File: src/rtl/uart_rx_fifo.sv
// uart_rx_fifo: UART 8N1 receiver feeding a small byte FIFO with a valid/ready output stream.
//
// The serial input passes through a two-flop synchronizer. Start-bit detection re-checks the
// line at mid-bit, and every later bit is sampled at its centre. Completed bytes are pushed on
// the stop-sample cycle. The FIFO head is driven from registered storage, so a byte is never
// shown on the same cycle it is pushed.
//
// Optional feature: define UART_RX_PARITY_EN to receive 8E1 frames. This adds a PARITY state
// and the parity_err output. Bytes with bad parity are dropped.
//
// Ports:
//   clk         system clock, rising edge
//   reset       synchronous active-high reset
//   rx          asynchronous serial input, idle high
//   data_out    byte at FIFO head
//   data_valid  FIFO non-empty
//   data_ready  consumer accepts data_out when data_valid && data_ready
//   frame_err   one-cycle pulse: stop bit sampled low
//   overrun     one-cycle pulse: byte arrived while FIFO full and was dropped
//   parity_err  (UART_RX_PARITY_EN only) one-cycle pulse: parity mismatch
//   fifo_count  bytes currently held
module uart_rx_fifo #(
  parameter int unsigned CLKS_PER_BIT = 16,
  parameter int unsigned FIFO_DEPTH   = 4
) (
  input  logic                          clk,
  input  logic                          reset,
  input  logic                          rx,
  output logic [7:0]                    data_out,
  output logic                          data_valid,
  input  logic                          data_ready,
  output logic                          frame_err,
  output logic                          overrun,
`ifdef UART_RX_PARITY_EN
  output logic                          parity_err,
`endif
  output logic [$clog2(FIFO_DEPTH):0]   fifo_count
);

  localparam int unsigned CntW  = $clog2(CLKS_PER_BIT);
  localparam int unsigned AddrW = $clog2(FIFO_DEPTH);

  localparam logic [CntW-1:0]  HalfLast = CntW'(CLKS_PER_BIT / 2 - 1);
  localparam logic [CntW-1:0]  BitLast  = CntW'(CLKS_PER_BIT - 1);
  localparam logic [CntW-1:0]  CntOne   = CntW'(1);
  localparam logic [AddrW:0]   CountMax = (AddrW + 1)'(FIFO_DEPTH);
  localparam logic [AddrW:0]   CountOne = (AddrW + 1)'(1);
  localparam logic [AddrW-1:0] PtrOne   = AddrW'(1);

  typedef enum logic [2:0] {
    StIdle,
    StStart,
    StData,
`ifdef UART_RX_PARITY_EN
    StParity,
`endif
    StStop,
    StWaitHigh
  } state_e;

  // Synchronizer
  logic rx_meta_q, rx_s_q;

  // Receiver
  state_e          state_q, state_d;
  logic [CntW-1:0] cnt_q, cnt_d;
  logic [2:0]      bit_q, bit_d;
  logic [7:0]      shift_q, shift_d;
  logic            frame_err_q, frame_err_d;
  logic            push;
`ifdef UART_RX_PARITY_EN
  logic            par_bad_q, par_bad_d;
  logic            parity_err_q, parity_err_d;
`endif

  // FIFO
  logic [7:0]       mem_q [FIFO_DEPTH];
  logic [AddrW-1:0] wr_ptr_q, rd_ptr_q;
  logic [AddrW:0]   count_q, count_d;
  logic             overrun_q, overrun_d;
  logic             pop, push_ok, full;

  always_comb begin
    state_d     = state_q;
    cnt_d       = cnt_q;
    bit_d       = bit_q;
    shift_d     = shift_q;
    frame_err_d = 1'b0;
    push        = 1'b0;
`ifdef UART_RX_PARITY_EN
    par_bad_d    = par_bad_q;
    parity_err_d = 1'b0;
`endif
    case (state_q)
      StIdle: begin
        if (!rx_s_q) begin
          state_d = StStart;
          cnt_d   = '0;
          bit_d   = '0;
        end
      end
      StStart: begin
        // Mid-bit recheck rejects short glitches on the line.
        if (cnt_q == HalfLast) begin
          cnt_d   = '0;
          state_d = rx_s_q ? StIdle : StData;
        end else begin
          cnt_d = cnt_q + CntOne;
        end
      end
      StData: begin
        if (cnt_q == BitLast) begin
          cnt_d   = '0;
          shift_d = {rx_s_q, shift_q[7:1]};
          bit_d   = bit_q + 3'd1;
          if (bit_q == 3'd7) begin
`ifdef UART_RX_PARITY_EN
            state_d = StParity;
`else
            state_d = StStop;
`endif
          end
        end else begin
          cnt_d = cnt_q + CntOne;
        end
      end
`ifdef UART_RX_PARITY_EN
      StParity: begin
        if (cnt_q == BitLast) begin
          cnt_d     = '0;
          par_bad_d = rx_s_q ^ (^shift_q);
          state_d   = StStop;
        end else begin
          cnt_d = cnt_q + CntOne;
        end
      end
`endif
      StStop: begin
        if (cnt_q == BitLast) begin
          cnt_d = '0;
`ifdef UART_RX_PARITY_EN
          parity_err_d = par_bad_q;
`endif
          if (rx_s_q) begin
`ifdef UART_RX_PARITY_EN
            push = !par_bad_q;
`else
            push = 1'b1;
`endif
            state_d = StIdle;
          end else begin
            frame_err_d = 1'b1;
            state_d     = StWaitHigh;
          end
        end else begin
          cnt_d = cnt_q + CntOne;
        end
      end
      StWaitHigh: begin
        // Line held low (break); wait for it to return high before hunting again.
        if (rx_s_q) begin
          state_d = StIdle;
        end
      end
      default: state_d = StIdle;
    endcase
  end

  always_comb begin
    full      = (count_q == CountMax);
    pop       = data_valid && data_ready;
    // A pop in the same cycle frees the slot, so a full FIFO can still accept.
    push_ok   = push && (!full || pop);
    overrun_d = push && full && !pop;
    count_d   = count_q;
    if (push_ok && !pop) begin
      count_d = count_q + CountOne;
    end else if (!push_ok && pop) begin
      count_d = count_q - CountOne;
    end
  end

  always_ff @(posedge clk) begin
    if (reset) begin
      rx_meta_q   <= 1'b1;
      rx_s_q      <= 1'b1;
      state_q     <= StIdle;
      cnt_q       <= '0;
      bit_q       <= '0;
      shift_q     <= '0;
      frame_err_q <= 1'b0;
`ifdef UART_RX_PARITY_EN
      par_bad_q    <= 1'b0;
      parity_err_q <= 1'b0;
`endif
      wr_ptr_q    <= '0;
      rd_ptr_q    <= '0;
      count_q     <= '0;
      overrun_q   <= 1'b0;
      for (int i = 0; i < FIFO_DEPTH; i++) begin
        mem_q[i] <= 8'h00;
      end
    end else begin
      rx_meta_q   <= rx;
      rx_s_q      <= rx_meta_q;
      state_q     <= state_d;
      cnt_q       <= cnt_d;
      bit_q       <= bit_d;
      shift_q     <= shift_d;
      frame_err_q <= frame_err_d;
`ifdef UART_RX_PARITY_EN
      par_bad_q    <= par_bad_d;
      parity_err_q <= parity_err_d;
`endif
      count_q     <= count_d;
      overrun_q   <= overrun_d;
      if (push_ok) begin
        mem_q[wr_ptr_q] <= shift_q;
        wr_ptr_q        <= wr_ptr_q + PtrOne;
      end
      if (pop) begin
        rd_ptr_q <= rd_ptr_q + PtrOne;
      end
    end
  end

  assign data_out   = mem_q[rd_ptr_q];
  assign data_valid = (count_q != '0);
  assign fifo_count = count_q;
  assign frame_err  = frame_err_q;
  assign overrun    = overrun_q;
`ifdef UART_RX_PARITY_EN
  assign parity_err = parity_err_q;
`endif

endmodule

File: config.mk
export PLATFORM = ihp-sg13g2
export DESIGN_NAME = uart_rx_fifo
export DESIGN_NICKNAME = d
export VERILOG_FILES = /design/src/rtl/uart_rx_fifo.sv
export SDC_FILE = /design/constraint.sdc
export NUM_CORES = 1
export LEC_CHECK = 0
export BUFFER_PORTS_ARGS = -buffer_cell sg13g2_buf_2
export CELL_PAD_IN_SITES_DETAIL_PLACEMENT = 2
export CELL_PAD_IN_SITES_GLOBAL_PLACEMENT = 2
export CORE_MARGIN = 35
export CORE_UTILIZATION = 45
export DETAILED_ROUTE_END_ITERATION = 16
export GPL_ROUTABILITY_DRIVEN = 0
export PLACE_DENSITY = 0.9
export SYNTH_ARGS = -nofsm -noshare
export SYNTH_HDL_FRONTEND = slang
export SYNTH_SLANG_ARGS = --single-unit
export TNS_END_PERCENT = 100
File: constraint.sdc
create_clock -name clk -period 2.51 [get_ports clk]
set_input_delay 0.1255 -clock clk [delete_from_list [all_inputs] [get_ports clk]]
set_output_delay 0.1255 -clock clk [all_outputs]
set_load 0.02 [all_outputs]
== Yosys cells after proc, flatten, opt, wreduce, memory -nomap -nowiden ==
Memory sizes are Yosys's and may differ from the RTL's. A register that Yosys moved wholly into a read port is not among the register bits.
Cells that the tools add are included.
Storage, ports and cells
  flip-flop bits (word level): 29
  latch bits: 0
  RAM bits: 32
  bits in read-only memories: 0
  bits of input ports: 4
  output and inout bits: 14
  logic and storage cells: 88
  memories kept: 1
Cells by class
  add/sub/neg operators: 6
  $mul: 0
  div/mod/pow operators: 0
  order comparisons: 0
  equal/unequal tests: 14
  shift operators: 0
  multiplexer cells: 32
  bitwise logic cells: 2
  reduce and logical (&&, ||, !) cells: 22
Memories
  mem_q: depth 4, bits a word 8, rd ports 1, clocked after memory_dff 1, wr ports 4, line 77  | logic [7:0] mem_q [FIFO_DEPTH];
Operators with widths (number)
  $mux 3: 11
  $pmux 3 s5: 1
  $mux 4: 3
  $ne 2x2->1 const B: 6
  $pmux 4 s3: 1
  $mux 1: 10
  $eq 3x3->1 const B: 3
  $mux 2: 4
  $mux 8: 1
  $reduce_or 8->1: 1
  $add 3x1->3 const B: 2
  $eq 3x2->1 const B: 2
  $logic_and 1x1->1: 6
  $pmux 3 s2: 1
  $reduce_and 6->1: 1
  $reduce_bool 3->1: 2
  $add 2x1->2 const B: 2
  $add 4x1->4 const B: 1
  $eq 4x3->1 const B: 1
  $eq 4x4->1 const B: 1
  $reduce_and 2->1: 2
  $reduce_bool 2->1: 2
  $eq 3x1->1 const B: 1
  $logic_not 1->1: 3
  other kinds (7): 8

== Depth between registers and ports, before layout ==
Gate-level depths: netlist of the first run.
  word-level depth: 9
  gate-level depth with buffers: 8
  mapped depth without buffers: 5

== Least setup slack after synthesis of the first run ==
No wires, ideal clock.
  path kind: flip-flop to flip-flop
  start: register cnt_q[1]
  end: memory mem_q[1][0]
  arrival time: 1.177 ns
  data required time: 2.392 ns
  slack: 1.215 ns
  stages on the path, launching flop included: 8
  path buffers: 2
  period minus slack after synthesis: 1.295 ns
  cell sequence: dfrbpq_1 -> and4_1 -> nand4_1 -> buf_4 -> nor3_2 -> nand3b_1 -> buf_4 -> mux2_1
RTL lines
  start, declared: line 66  | logic [CntW-1:0] cnt_q, cnt_d;
  start signal, assigned: line 207  | cnt_q <= cnt_d;
  end, declared: line 77

==> impl_metrics.ini, run 1 <==
[die]
die_h_um = 183.7
pin_count = 18
fp.dieW_um = 183.7
placementRows = 29
taps = 0
coreArea_um2 = 12420
initial_core_util = 0.4687
die-area_um2 = 33760

[drt]
wl_metal2_um = 6990
metal4_length_um = 109
dr.pass1.iters = 4
avgRoutedWirePerCell_um = 27.96
top_layer_used = Metal4
routed_wl_um = 11860
drc_errors = 0
ant_nets = 0
drtIter0Drc = 81
via_count = 2523
dr_wl_metal3_um = 4754
routed_via_density = 5.950

[setup_path]
path_delay_family = simple AND/OR/NAND/NOR gates
crit_slowest_cell = nand4_1
reg2regPathDepth = 7
startpoint = cnt_q[2]$_SDFFE_PP0P_
worst_setup_path_start_kind = register
cp_num_buf_inv = 2
cp_num_cells = 7
r2r_slack_ps = 780
cp_max_fo = 8
crit_required_ps = 2710
reg2reg_to = mem_q[2][5]$_SDFFCE_PN0P_
worst_setup_path_endpoint = mem_q[2][5]$_SDFFCE_PN0P_
worstPathCellList = and4_1 -> nand4_1 -> buf_1 -> nor4_2 -> buf_1 -> nand2_1 -> o21ai_1
end_kind = register
worstPathArrival_ps = 1920
reg2reg_from = cnt_q[2]$_SDFFE_PP0P_
cpPeakStageDelay_ps = 270
path_class = register to register
cpMostUsedCell = buf_1

[logic_synthesis]
yosys_register_bits = 63
yosys-top-cells-area = dfrbpq_1, nand2_1, mux4_1, o21ai_1, mux2_1
synth_most_common_cell = dfrbpq_1
ys_seq_area_frac = 0.5303
ys_types = 33
syn-instance-count = 321
synthTopCellsByCount = dfrbpq_1, nand2_1, o21ai_1
synth_warnings = 1
synth_area_um2 = 5821
synth_top_area_frac = 0.5303
synthFlopType = dfrbpq_1
synth_area_leader_cell = dfrbpq_1
avgSynthCellArea_um2 = 18.13

[timing]
fin_crit_ps = 1728
final_hold_viol_count = 0
finalWorstSetupSlack_ps = 781.9
period_share = 0.6885
final.setup.tns_ps = 0
worstMarginPinSlew_ps = 459.2
rsz0062_at_grt = false
drv_slew = 0
relSlewSlack = 0.8169
finalClockSkew_ps = 3.341
setup_viol = 0
drv_fanout = 1
max_freq_ghz = 0.5787

[cells_and_area]
syn2layout_area_growth_pct = 17.11
drive_gt1_frac = 0.09434
final_cells = 424
fin_util = 0.5489
fin_area_um2 = 6817
antennaDiodeCount = 0
nNetsFinal = 429

[global_route]
grt.total_usage = 0.04854
grt_max_degree = 17
grt_pass1_vias = 2713
antenna_found_initial = 0
overflow = 0
grt_pass1_wl_um = 18680

[placed_design]
dp_hpwl_um = 8693
dp_slack_ps = 823.8
io_buffer_count = 17
placed_cells = 405
placed_cell_area_um2 = 6403

[clock_tree]
cts_tree = built
cts-root-buf = buf_4
cts_buffer_depth = 2
cts-resized-gates = 0
h-tree-depth = 4
cts.sinks = 63
clk_latency_ps = 330
cts-buffers-inserted = 17
clk_pin_slew_ps = 30

[power_and_ir_drop]
powerDensity_nw_per_um2 = 324.5
p_leak_nw = 369.6
peakVddDrop_v = 0.004830

[run_status]
violations = fanout limit
status = complete, but fails checks

[worst_hold_path]
hp-class = primary input to register

[run]
maxCapViolations = 0
[power breakdown]
group	internal [mW]	switching (mW)
registers	1.36	0.00737
logic	0.0274	0.0479
clock network	0.480	0.283
[layer usage]
metal | vias to the layer above | GRT usage
Metal1 | 1314 | -
Metal2 | 1191 | 0.1305
Metal3 | 18 | 0.07009
Metal4 | 0 | 0
Metal5 | - | 0
[registers in the layout, indices dropped and copies added (netlist names), 2 cells and up, named ones only]
register    cells
shift_q         8
wr_ptr_q        2
fifo_count      3
bit_q           3
mem_q          32
cnt_q           4
state_q         3
rd_ptr_q        2
[cell families (layout without fill, tap and decap cells)]
kind of cell    Yosys count  count (layout)  share of synthesized area
flops                    63              63                     0.5303
compound gates           55              55                    0.08944
other cells               1              63                   0.001247
mux                      18              18                    0.08354
xor+xnor                  6               6                    0.01496
simple gates            152             152                     0.2400
buf+inv                  26              67                    0.04052
[final cells by class]
class | instances | area (µm²)
Clock buffer | 17 | 391.9
Tie cell | 63 | 457.2
Clock inverter | 1 | 5.443
Fill cell | 776 | 5601
Timing Repair Buffer | 43 | 352.0
Multi-Input combinational cell | 231 | 2491
Inverter | 6 | 32.66
Sequential cell | 63 | 3086
[how the worst min path moves through the flow]
stage	startpoint	to	slack [ps]	cells after the start
after floorplan	rx	rx_meta_q$_SDFF_PP1_	230	1
after global placement	rx_meta_q$_SDFF_PP1_	rx_s_q$_SDFF_PP1_	280	1
after detailed placement	rx_meta_q$_SDFF_PP1_	rx_s_q$_SDFF_PP1_	280	1
after CTS	reset	mem_q[2][0]$_SDFFCE_PN0P_	70	4
after global routing	reset	mem_q[2][0]$_SDFFCE_PN0P_	70	4
final	reset	mem_q[2][0]$_SDFFCE_PN0P_	80	4
[through the flow]
step	hold WS, ps	power, mW
after CTS	66.26	2.219
after global placement	282.8	1.454
after floorplan	230.7	1.439
final	77.78	2.212
after global routing	67.01	2.271
after detailed placement	277.4	1.456
[tightest hold or removal path, stage by stage]
cell and delay [ps]:
buf_2 90, nor4_2 70, nand2_1 50, o21ai_1 40
[placed cells by master (no fill, tap or decap), types with 8 or more instances in the layout]
cell      instances
nor2_1           23
tiehi            63
dfrbpq_1         63
a21oi_1          18
buf_1            25
mux4_1            8
nand2b_1         19
nand2_1          48
buf_8            16
nand3b_1         13
o21ai_1          29
nor2b_1           8
mux2_1           10
nand3_1           8
buf_2            17
[repair_timing]
action                                  CTS  global route
setup buffers                             0             0
hold endpoints to repair                  1             0
hold buffers                              1             0
endpoints found under the setup margin    0             0
Power figures use the tool's default switching activity.
==> run 2: changes to the inputs <==
--- a/config.mk
+++ b/config.mk
@@ -9,10 +9,10 @@
 export CELL_PAD_IN_SITES_DETAIL_PLACEMENT = 2
 export CELL_PAD_IN_SITES_GLOBAL_PLACEMENT = 2
 export CORE_MARGIN = 35
-export CORE_UTILIZATION = 45
+export CORE_UTILIZATION = 42
 export DETAILED_ROUTE_END_ITERATION = 16
 export GPL_ROUTABILITY_DRIVEN = 0
-export PLACE_DENSITY = 0.9
+export PLACE_DENSITY = 0.85
 export SYNTH_ARGS = -nofsm -noshare
 export SYNTH_HDL_FRONTEND = slang
 export SYNTH_SLANG_ARGS = --single-unit
==> constraint.sdc (replaced) <==
create_clock -name clk -period 1.62 [get_ports clk]
set_input_delay 0.081 -clock clk [delete_from_list [all_inputs] [get_ports clk]]
set_output_delay 0.081 -clock clk [all_outputs]
set_load 0.02 [all_outputs]
==> run 2 against run 1 <==
Effect of this change:
- the run still ends with fanout limit unresolved
- wire length rose by 0.65%
- clock skew up 2.9 ps
- combinational power up 62%
- setup slack got worse by 690 ps
- count of clock-buffer cells in the layout unchanged
- via count decreased by 0.44%
- first-iteration DRC count grew 70%
- design area increased by 1.7%
- cell count grew 2.4%
- total power grew 55%
- largest power group unchanged
==> impl_metrics.ini, run 2 (same netlist as run 1, synthesis figures left out) <==
[timing]
drv_slew = 0
finalClockSkew_ps = 6.225
relSlewSlack = 0.8246
final_hold_viol_count = 0
rsz0062_at_grt = false
fin_crit_ps = 1523
max_freq_ghz = 0.6565
setup_viol = 0
period_share = 0.9403
whs_ps = 26.47
worstMarginPinSlew_ps = 439.7
drv_fanout = 1
final.setup.tns_ps = 0

[setup_path]
reg2reg_from = cnt_q[1]$_SDFFE_PP0P_
crit_required_ps = 1820
worst_setup_path_endpoint = mem_q[2][5]$_SDFFCE_PN0P_
end_kind = register
startpoint = cnt_q[1]$_SDFFE_PP0P_
r2r_slack_ps = 100
cpPeakStageDelay_ps = 250
reg2regPathDepth = 8
worst_setup_path_start_kind = register
reg2reg_to = mem_q[2][5]$_SDFFCE_PN0P_
worstPathArrival_ps = 1720
worstPathCellList = and4_1 -> nand4_1 -> buf_2 -> buf_1 -> nor4_2 -> buf_1 -> nand2_1 -> o21ai_1
cp_max_fo = 8
cpMostUsedCell = buf_1
path_class = register to register
crit_slowest_cell = dfrbpq_1

[cells_and_area]
top_register = mem_q
final_cell_mix = dfrbpq_1, tiehi, nand2_1, o21ai_1, buf_1
antennaDiodeCount = 0
syn2layout_area_growth_pct = 19.08
reg.largest.list = mem_q (32), shift_q (8), cnt_q (4)
nNetsFinal = 439
n_fill_cell = 843
drive_gt1_frac = 0.1083
largest_reg_flops = 32

[drt]
drtIter0Drc = 138
dr.pass1.iters = 4
drc_errors = 0
routed_wl_um = 11930
routed_via_density = 5.788
via_count = 2512
wl_metal2_um = 7107
dr_wl_metal3_um = 4801
metal4_length_um = 23
ant_nets = 0
avgRoutedWirePerCell_um = 27.49

[clock_tree]
clk_pin_slew_ps = 30
cts.sinks = 63
cts-root-buf = buf_4
cts-buffers-inserted = 17
h-tree-depth = 4
clk_latency_ps = 330
cts_buffer_depth = 2
cts_tree = built

[global_route]
grt_pass1_vias = 2792
overflow = 0
grt.total_usage = 0.04660
grt_max_degree = 17
antenna_found_initial = 0
grt_pass1_wl_um = 19100

[die]
taps = 0
initial_core_util = 0.4365
placementRows = 30
die-area_um2 = 35240
pin_count = 18
coreArea_um2 = 13340
die_h_um = 187.7
fp.dieW_um = 187.7

[worst_hold_path]
hold_path_depth = 3
hp-class = primary input to register

[placed_design]
io_buffer_count = 17
dp_hpwl_um = 8781

[power_and_ir_drop]
p_total_mw = 3.433
p_leak_nw = 418.8
powerDensity_nw_per_um2 = 495.3
peakVddDrop_v = 0.006039

[run]
maxCapViolations = 0

[run_status]
status = complete, but fails checks
violations = fanout limit
==> run 2: final cells by class <==
type                       count  area [µm²]  share of cell area
sequential                    63        3086              0.4453
inverter                       6       32.66            0.004712
clock inverter                 1       5.443           0.0007853
multi-input combinational    231        2491              0.3594
tie                           63       457.2             0.06597
timing repair buffer          53       466.3             0.06728
clock buffer                  17       391.9             0.05654
==> run 2: critical path: cells and delay by family, from the launching register on <==
family | cells | cell delay (ps)
buffers and inverters | 3 | 480
flip-flops | 1 | 250
AND/OR/NAND/NOR | 4 | 620
AO/OA/AOI/OAI | 1 | 60
==> run 2: what timing repair did <==
item,CTS,global route
hold buffers,2,0
gates resized for setup,0,0
endpoints found under the setup margin,0,17
setup buffers,0,3
endpoints found under the hold margin,2,0
==> run 2: worst min path at each step <==
stage / start / endpoint / slack (ps)
after detailed placement: rx / rx_meta_q$_SDFF_PP1_ / 250
final: data_ready / overrun$_SDFF_PP0_ / 30
after global placement: rx / rx_meta_q$_SDFF_PP1_ / 250
after CTS: data_ready / overrun$_SDFF_PP0_ / 10
after global routing: data_ready / overrun$_SDFF_PP0_ / 30
after floorplan: rx / rx_meta_q$_SDFF_PP1_ / 190
==> run 2: stage by stage <==
step / setup WS, ps / cell area [µm²] / utilization / instances
after floorplan: 324.7 / 6271 / - / 383
after global placement: 126.3 / 6470 / 0.4852 / 411
after detailed placement: 26.78 / 6470 / 0.4852 / 411
after CTS: 21.94 / 6900 / 0.5174 / 431
after global routing: 5.521 / 6931 / 0.5197 / 434
final: 96.75 / 6931 / 0.5197 / 434
==> run 2: where the power goes <==
group / internal, mW / switching, mW / total, mW
Clock: 0.745 / 0.442 / 1.19
Sequential: 2.11 / 0.00945 / 2.12
Combinational: 0.0452 / 0.0764 / 0.122
==> run 2: routing by layer <==
| metal | part of all wire | GRT usage | vias to the layer above |
|---|---|---|---|
| Metal5 | 0 | 0 | - |
| Metal4 | 0.0019 | 0.0002430 | 0 |
| Metal3 | 0.40 | 0.07057 | 6 |
| Metal2 | 0.60 | 0.1209 | 1164 |
| Metal1 | - | - | 1342 |
==> run 3: changes to the inputs <==
--- a/config.mk
+++ b/config.mk
@@ -9,10 +9,11 @@
 export CELL_PAD_IN_SITES_DETAIL_PLACEMENT = 2
 export CELL_PAD_IN_SITES_GLOBAL_PLACEMENT = 2
 export CORE_MARGIN = 35
-export CORE_UTILIZATION = 42
+export CORE_UTILIZATION = 38
 export DETAILED_ROUTE_END_ITERATION = 16
 export GPL_ROUTABILITY_DRIVEN = 0
-export PLACE_DENSITY = 0.85
+export GPL_TIMING_DRIVEN = 1
+export PLACE_DENSITY = 0.81
 export SYNTH_ARGS = -nofsm -noshare
 export SYNTH_HDL_FRONTEND = slang
 export SYNTH_SLANG_ARGS = --single-unit
==> constraint.sdc (replaced) <==
create_clock -name clk -period 1.34 [get_ports clk]
set_input_delay 0.067 -clock clk [delete_from_list [all_inputs] [get_ports clk]]
set_output_delay 0.067 -clock clk [all_outputs]
set_load 0.02 [all_outputs]
==> run 3 against run 2 <==
Effect of this change:
- die area grew 6.5%
- core utilization shrank 4.0 points
- largest cell class unchanged
- combinational power grew 34%
- critical path type unchanged
- count of clock-buffer cells in the layout is the same
- sequential share of layout area down 1.3 points
- clock power is 19% higher
- the flow still finishes with violations (fanout limit)
==> impl_metrics.ini, run 3 (same netlist as run 1, synthesis figures left out) <==
[global_route]
grt_pass1_wl_um = 18560
grt_pass1_vias = 2814
busiest_layer = Metal2
antenna_found_initial = 0
grtUsagemetal3 = 0.06431
grt_max_degree = 17
grt_use_metal4 = 0
grtUsagemetal2 = 0.1142
overflow = 0
grt.total_usage = 0.04330

[setup_path]
reg2reg_to = mem_q[3][5]$_DFFE_PP_
path_class = register to register
reg2regPathDepth = 8
reg2reg_from = cnt_q[3]$_SDFFE_PP0P_
worstPathArrival_ps = 1500
worstPathCellList = buf_8 -> nand4_1 -> nor4_2 -> nand4_1 -> buf_4 -> buf_4 -> nand3b_1 -> o21ai_1
crit_required_ps = 1550
r2r_slack_ps = 50
worst_setup_path_start_kind = register
cp_max_fo = 8
end_kind = register
crit_slowest_cell = nor4_2
cpPeakStageDelay_ps = 220

[cells_and_area]
fin_util = 0.4797
syn2layout_area_growth_pct = 22.97
final_cells = 448
fin_area_um2 = 7158
top_register = mem_q
final_cell_mix = tiehi, dfrbpq_1, nand2_1, buf_1, o21ai_1
antennaDiodeCount = 0
nNetsFinal = 453
layout_commonest_cell = tiehi
reg.largest.list = mem_q (32), shift_q (8), cnt_q (4)
drive_gt1_frac = 0.1429
largest_reg_flops = 32

[run_status]
violations = fanout limit
status = complete, but fails checks

[clock_tree]
cts-root-buf = buf_4
cts.sinks = 63
clk_latency_ps = 330
clk_pin_slew_ps = 30
cts-buffers-inserted = 17
h-tree-depth = 4
cts_tree = built
cts_buffer_depth = 2

[power_and_ir_drop]
powerDensity_nw_per_um2 = 579.9
p_leak_nw = 511.6
p_total_mw = 4.151
peakVddDrop_v = 0.008728

[placed_design]
placed_cell_area_um2 = 6590
dp_hpwl_um = 8652
dp_slack_ps = 15.22
placed_cells = 422
io_buffer_count = 17

[timing]
setup_viol = 0
worstMarginPinSlew_ps = 270.7
final_hold_viol_count = 0
relSlewSlack = 0.8921
final.setup.tns_ps = 0
drv_fanout = 1
fin_crit_ps = 1293
finalWorstSetupSlack_ps = 47.11
whs_ps = 31.36
drv_slew = 0
max_freq_ghz = 0.7735
period_share = 0.9648
finalClockSkew_ps = 6.027

[drt]
routed_via_density = 5.647
ant_nets = 0
routed_wl_um = 11890
drc_errors = 0
via_count = 2530
dr.pass1.iters = 4
drtIter0Drc = 135
avgRoutedWirePerCell_um = 26.54

[worst_hold_path]
hold_path_depth = 3
hp-class = primary input to register
hp-start = data_ready
min_to = overrun$_SDFF_PP0_

[die]
die_h_um = 193.8
fp.dieW_um = 193.8
coreArea_um2 = 14920
die-area_um2 = 37540
initial_core_util = 0.3901
taps = 0
pin_count = 18
placementRows = 32

[run]
maxCapViolations = 0
[run 3: changes by cell type in the layout (fill, tap and decap cells not counted)]
| cell | previous run | this run |
|---|---|---|
| dfrbpq_2 | 0 | 4 |
| nor3_1 | 7 | 6 |
| buf_4 | 2 | 4 |
| buf_2 | 22 | 26 |
| buf_8 | 17 | 23 |
| nor3_2 | 1 | 2 |
| dlygate4sd3_1 | 2 | 1 |
| buf_1 | 27 | 30 |
| dfrbpq_1 | 63 | 59 |
[run 3: critical path: cells and delay by family, from the launching register on]
kind / cells / cell delay (ps)
buf+inv: 3 / 320
compound gates: 1 / 50
simple gates: 4 / 610
flops: 1 / 200
[run 3: layer usage]
layer | share of wire | wire (µm)
Metal5 | 0 | 0
Metal4 | 0.0092 | 110
Metal3 | 0.39 | 4667
Metal2 | 0.60 | 7114
[run 3: cell type report]
cell class,instances,area (µm²)
Timing Repair Buffer,67,678.6
Clock inverter,1,5.443
Clock buffer,17,391.9
Multi-Input combinational cell,231,2498
Sequential cell,63,3094
Inverter,6,32.66
Tie cell,63,457.2
Fill cell,949,7764
[run 3: what timing repair did]
item / 4_1_cts / 5_1_grt
hold endpoints to repair: 1 / 0
endpoints found under the setup margin: 0 / 38
hold buffers: 1 / 0
gates resized for setup: 0 / 21
setup buffers: 0 / 7
[run 3: how the worst max path moves through the flow]
stage,depth (start not counted),to,startpoint,slack [ps]
after floorplan,7,mem_q[1][0]$_SDFFCE_PN0P_,cnt_q[1]$_SDFFE_PP0P_,40
final,8,mem_q[3][5]$_DFFE_PP_,cnt_q[3]$_SDFFE_PP0P_,50
after global routing,7,mem_q[3][5]$_DFFE_PP_,state_q[2]$_SDFFE_PP0P_,-60
after global placement,7,fifo_count[1]$_SDFFE_PP0P_,cnt_q[1]$_SDFFE_PP0P_,70
after CTS,7,fifo_count[1]$_SDFFE_PP0P_,cnt_q[1]$_SDFFE_PP0P_,3
after detailed placement,7,fifo_count[1]$_SDFFE_PP0P_,cnt_q[1]$_SDFFE_PP0P_,20
[run 3: where the power goes]
| part | internal, mW | switching (mW) | total (mW) |
|---|---|---|---|
| clock network | 0.900 | 0.519 | 1.42 |
| registers | 2.56 | 0.00880 | 2.57 |
| logic | 0.0647 | 0.0995 | 0.164 |
| total | 3.52 | 0.627 | 4.15 |
